==> src/rtl/fx_arith_unit.sv <==
// Pipelined signed fixed-point multiply (OP=0) or divide (OP=1) with valid/ready streaming.
// Define FX_SATURATE_EN to clip overflowing results; otherwise they wrap to the low WIDTH bits.
module fx_arith_unit #(
    parameter int WIDTH       = 32,
    parameter int QINT        = 15,
    parameter int QFRAC       = 16,
    parameter int OP          = 0,
    parameter int MUL_LATENCY = 3,
    parameter int DIV_LATENCY = 4
) (
    input  logic             clk,
    input  logic             rst_n,
    input  logic             valid_in,
    output logic             ready_out,
    input  logic [WIDTH-1:0] a,
    input  logic [WIDTH-1:0] b,
    output logic             valid_out,
    input  logic             ready_in,
    output logic [WIDTH-1:0] result,
    output logic             ovf
);

    localparam int L  = (OP == 0) ? MUL_LATENCY : DIV_LATENCY;
    localparam int W2 = 2 * WIDTH;
    localparam logic [WIDTH-1:0] MAX_V = {1'b0, {(WIDTH-1){1'b1}}};
    localparam logic [WIDTH-1:0] MIN_V = {1'b1, {(WIDTH-1){1'b0}}};

    if (WIDTH != 1 + QINT + QFRAC) begin : g_bad_format
        $error("fx_arith_unit: WIDTH must equal 1 + QINT + QFRAC");
    end
    if (L < 1) begin : g_bad_latency
        $error("fx_arith_unit: latency must be at least 1");
    end

    logic signed [W2-1:0] a_ext;
    logic signed [W2-1:0] b_ext;
    logic signed [W2-1:0] b_safe;
    logic signed [W2-1:0] wide;
    logic        [WIDTH:0] top_bits;
    logic                  fits;
    logic [WIDTH-1:0]      res_c;
    logic                  ovf_c;

    // Compute-then-delay: the whole operation is evaluated at 2*WIDTH precision
    // on entry, and the remaining stages only carry the finished result.
    always_comb begin
        a_ext  = {{WIDTH{a[WIDTH-1]}}, a};
        b_ext  = {{WIDTH{b[WIDTH-1]}}, b};
        b_safe = (b == '0) ? W2'(1) : b_ext;
        if (OP == 0) begin
            wide = (a_ext * b_ext) >>> QFRAC;
        end else begin
            wide = (a_ext <<< QFRAC) / b_safe;
        end
        top_bits = wide[W2-1:WIDTH-1];
        fits     = (&top_bits) || !(|top_bits);
        ovf_c    = !fits;
        res_c    = wide[WIDTH-1:0];
`ifdef FX_SATURATE_EN
        if (!fits) begin
            res_c = wide[W2-1] ? MIN_V : MAX_V;
        end
`endif
        // Division by zero clips by the numerator's sign in both builds.
        if (OP != 0 && b == '0) begin
            ovf_c = 1'b1;
            res_c = a[WIDTH-1] ? MIN_V : MAX_V;
        end
    end

    logic             adv;
    logic [L-1:0]     stage_vld;
    logic [L-1:0]     stage_ovf;
    logic [WIDTH-1:0] stage_dat [L];

    assign adv       = ready_in || !valid_out;
    assign ready_out = adv;

    // NOTE: the data stages are reset too, because result must read 0 after reset;
    // with no reset on them a stale in-flight value could reappear on the output.
    always_ff @(posedge clk or negedge rst_n) begin
        if (!rst_n) begin
            stage_vld <= '0;
            stage_ovf <= '0;
            for (int i = 0; i < L; i++) begin
                stage_dat[i] <= '0;
            end
        end else if (adv) begin
            stage_vld[0] <= valid_in;
            stage_ovf[0] <= valid_in && ovf_c;
            stage_dat[0] <= valid_in ? res_c : '0;
            for (int i = 1; i < L; i++) begin
                stage_vld[i] <= stage_vld[i-1];
                stage_ovf[i] <= stage_ovf[i-1];
                stage_dat[i] <= stage_dat[i-1];
            end
        end
    end

    assign valid_out = stage_vld[L-1];
    assign result    = stage_dat[L-1];
    assign ovf       = stage_ovf[L-1];

endmodule

==> config.mk <==
export PLATFORM = ihp-sg13g2
export DESIGN_NAME = fx_arith_unit
export DESIGN_NICKNAME = d
export VERILOG_FILES = /design/src/rtl/fx_arith_unit.sv
export SDC_FILE = /design/constraint.sdc
export NUM_CORES = 2
export LEC_CHECK = 0
export BUFFER_PORTS_ARGS = -buffer_cell sg13g2_buf_2
export CORE_MARGIN = 24
export CORE_UTILIZATION = 62
export CTS_CLUSTER_SIZE = 8
export DETAILED_ROUTE_END_ITERATION = 12
export HOLD_SLACK_MARGIN = 0.06
export PLACE_DENSITY = 0.81
export SYNTH_ARGS = -nofsm -noshare
export SYNTH_HDL_FRONTEND = slang
export SYNTH_SLANG_ARGS = --single-unit
==> constraint.sdc <==
create_clock -name clk -period 6.3 [get_ports clk]
set_input_delay 0.63 -clock clk [delete_from_list [all_inputs] [get_ports clk]]
set_output_delay 0.63 -clock clk [all_outputs]
set_load 0.03 [all_outputs]
==> flow_summary.ini <==
[setup_path]
worstPathMaxFanout = 8
critPathLaunchType = input port
max_stage_delay_ns = 0.25
endpoint_kind = flip-flop
r2r_end = stage_dat[71]
r2r-start = stage_vld[2]
critPathKind = in2reg
worstPathRequired_ns = 6.39
critPathArrivalTime_ns = 7.47
reg2reg_depth = 7
crit_slowest_cell = xnor2_1
r2r_slack_ns = 4.62
crit_top_cell = xnor2_1

[cts]
cts_tree = done
cts.clk_slew.worst_paths_ns = 0.03
htree_levels = 4
insertion_delay_ns = 0.23
hold_buffers = 0
clockBufferDepth = 2
cts.root.buffer_cell = buf_16
clkSinkCount = 102
cts_buffers = 17

[timing]
report.final.slew_viol_count = 0
setup_slack_ns = -1.08
clock_skew_ns = 0.00865
slew_headroom = 0.787
grt_setup_unrepaired = yes
setup_viol_count_final = 2
min_period_ns = 7.38
timing.fmax_ghz = 0.135
fanout_violations = 1
period_share = 1.17
tightestPinTransition_ns = 0.535
hold_violations = 0

[synthesis]
ys_warn_count = 1
synth_area_um2 = 107000
synthMostInstantiatedCell = nand2_1
synth.area.top_cells = xnor2_1, nand2_1, o21ai_1
synth_cell_types = 38
ys.flop_type = dfrbpq_1
syn_avg_cell_area_um2 = 10.7
synth_top_area_frac = 0.213
ys_seq_elements = 102
syn_inst = 10000
yosys.area.top_type = xnor2_1
synth-seq-area-share = 0.0467
synth_nets = 10100
synth_commonest_cells = nand2_1, xnor2_1, o21ai_1

[worst_hold_path]
hp-class = reg2reg
min_to = stage_dat[87]
whs_path_depth = 2
min-delay-start = stage_dat[87]

[detailed_routing]
drc = 0
wl_per_cell_um = 24.2
dr.pass1.iters = 7
vias = 78200
via_per_inst = 6.49
drt_iter0_markers = 8051
routed_wl_um = 292000
postRouteAntennaNets = 0

[finish]
area_delta_synth_final_pct = 14.9
post-route-util = 0.719
nets = 12100
antenna_cells = 0
drive_gt1_frac = 0.0602
layout.cells.non_filler = 12000
design_area_um2 = 123000

[global_route]
grt_max_degree = 17
overflow = 0
first_global_vias = 68100
grt_first_pass_wirelength_um = 442000
track_usage = 0.164
antenna_found_initial = 0

[die]
taps = 0
ios = 103
core.rowCount = 109
die_w_um = 463
initial_utilization = 0.626
die_h_um = 463
core_um2 = 171000
dieArea_um2 = 215000

[placed_design]
post-dp-hpwl_um = 239000
dpl_cell_area_um2 = 121000
portBuffers = 102
pre_cts_slack_ns = -0.664
dp_cells = 11900
place.gp.congestion = 0.537

[status]
violations = max-fanout violations, negative setup slack
outcome = complete, but fails checks

[flow_run]
drv_cap = 0
==> worst max-delay path: cells and delay by family <==
family	cells	cell delay, ns
XOR/XNOR	10	1.91
AND/OR/NAND/NOR	8	0.85
buffers and inverters	13	1.49
AO/OA/AOI/OAI	20	2.54
==> cell type report <==
type / count / area [µm²]
Inverter: 222 / 1210
Clock buffer: 17 / 771
Timing Repair Buffer: 3304 / 28000
Clock inverter: 10 / 54.4
Sequential cell: 102 / 5000
Multi-Input combinational cell: 8389 / 88000
Fill cell: 7870 / 48100
==> through the flow <==
stage	hold WS [ns]	TNS [ns]
final	0.286	-1.17
after global routing	0.297	-1.61
after CTS	0.286	-0.242
after detailed placement	0.278	-0.664
after global placement	0.272	-0.462
after floorplan	0.260	0
==> registers in the layout, summed over array words and instances (netlist names) <==
name       flops
stage_dat     64
result        32
stage_ovf      3
stage_vld      3
==> layout by cell type (no fill, tap or decap), types with 201 or more instances in the layout <==
| master | count |
|---|---|
| buf_2 | 425 |
| a21o_1 | 244 |
| or2_1 | 241 |
| xnor2_1 | 1572 |
| nand2b_1 | 201 |
| nand4_1 | 250 |
| and2_1 | 264 |
| nand2_1 | 1688 |
| xor2_1 | 524 |
| nor2_1 | 634 |
| o21ai_1 | 992 |
| inv_1 | 232 |
| a21oi_1 | 564 |
| a22oi_1 | 254 |
| nand3_1 | 216 |
| buf_1 | 2663 |
==> layer usage <==
| layer | global-route usage | routed length, µm |
|---|---|---|
| Metal5 | 0.000392 | 1230 |
| Metal3 | 0.213 | 105000 |
| Metal4 | 0.0456 | 53700 |
| Metal2 | 0.424 | 132000 |
==> logic make-up (layout without fill, tap and decap cells) <==
logic type                count (synthesis)  count (layout)  share of synthesized area
muxes                                   130             130                     0.0220
xor gates and xnor gates               2096            2096                      0.284
and+or+nand+nor                        4005            4005                      0.315
AOI/OAI and AO/OA                      2158            2158                      0.200
buffers and inverters                  1516            3553                      0.132
DFF                                     102             102                     0.0467
==> how the worst max path moves through the flow <==
stage | startpoint | end | slack (ns) | depth (start not counted)
5_1_grt | b[6] | stage_ovf[0] | -1.28 | 53
4_1_cts | b[7] | stage_ovf[0] | -0.24 | 48
3_3_place_gp | b[7] | stage_ovf[0] | -0.46 | 48
6_report | a[9] | stage_ovf[0] | -1.08 | 51
2_1_floorplan | a[6] | stage_ovf[0] | 0.35 | 46
3_5_place_dp | b[5] | stage_ovf[0] | -0.66 | 48
==> repair_timing <==
item,CTS,global route
pin swaps,110,78
endpoints found under the setup margin,1,2
gates resized for setup,66,19
setup buffers,71,44
gates cloned,0,0
Power is left out: the tool's default activity adds up to more than one toggle a clock period on the data nets, which glitch-free logic cannot reach.
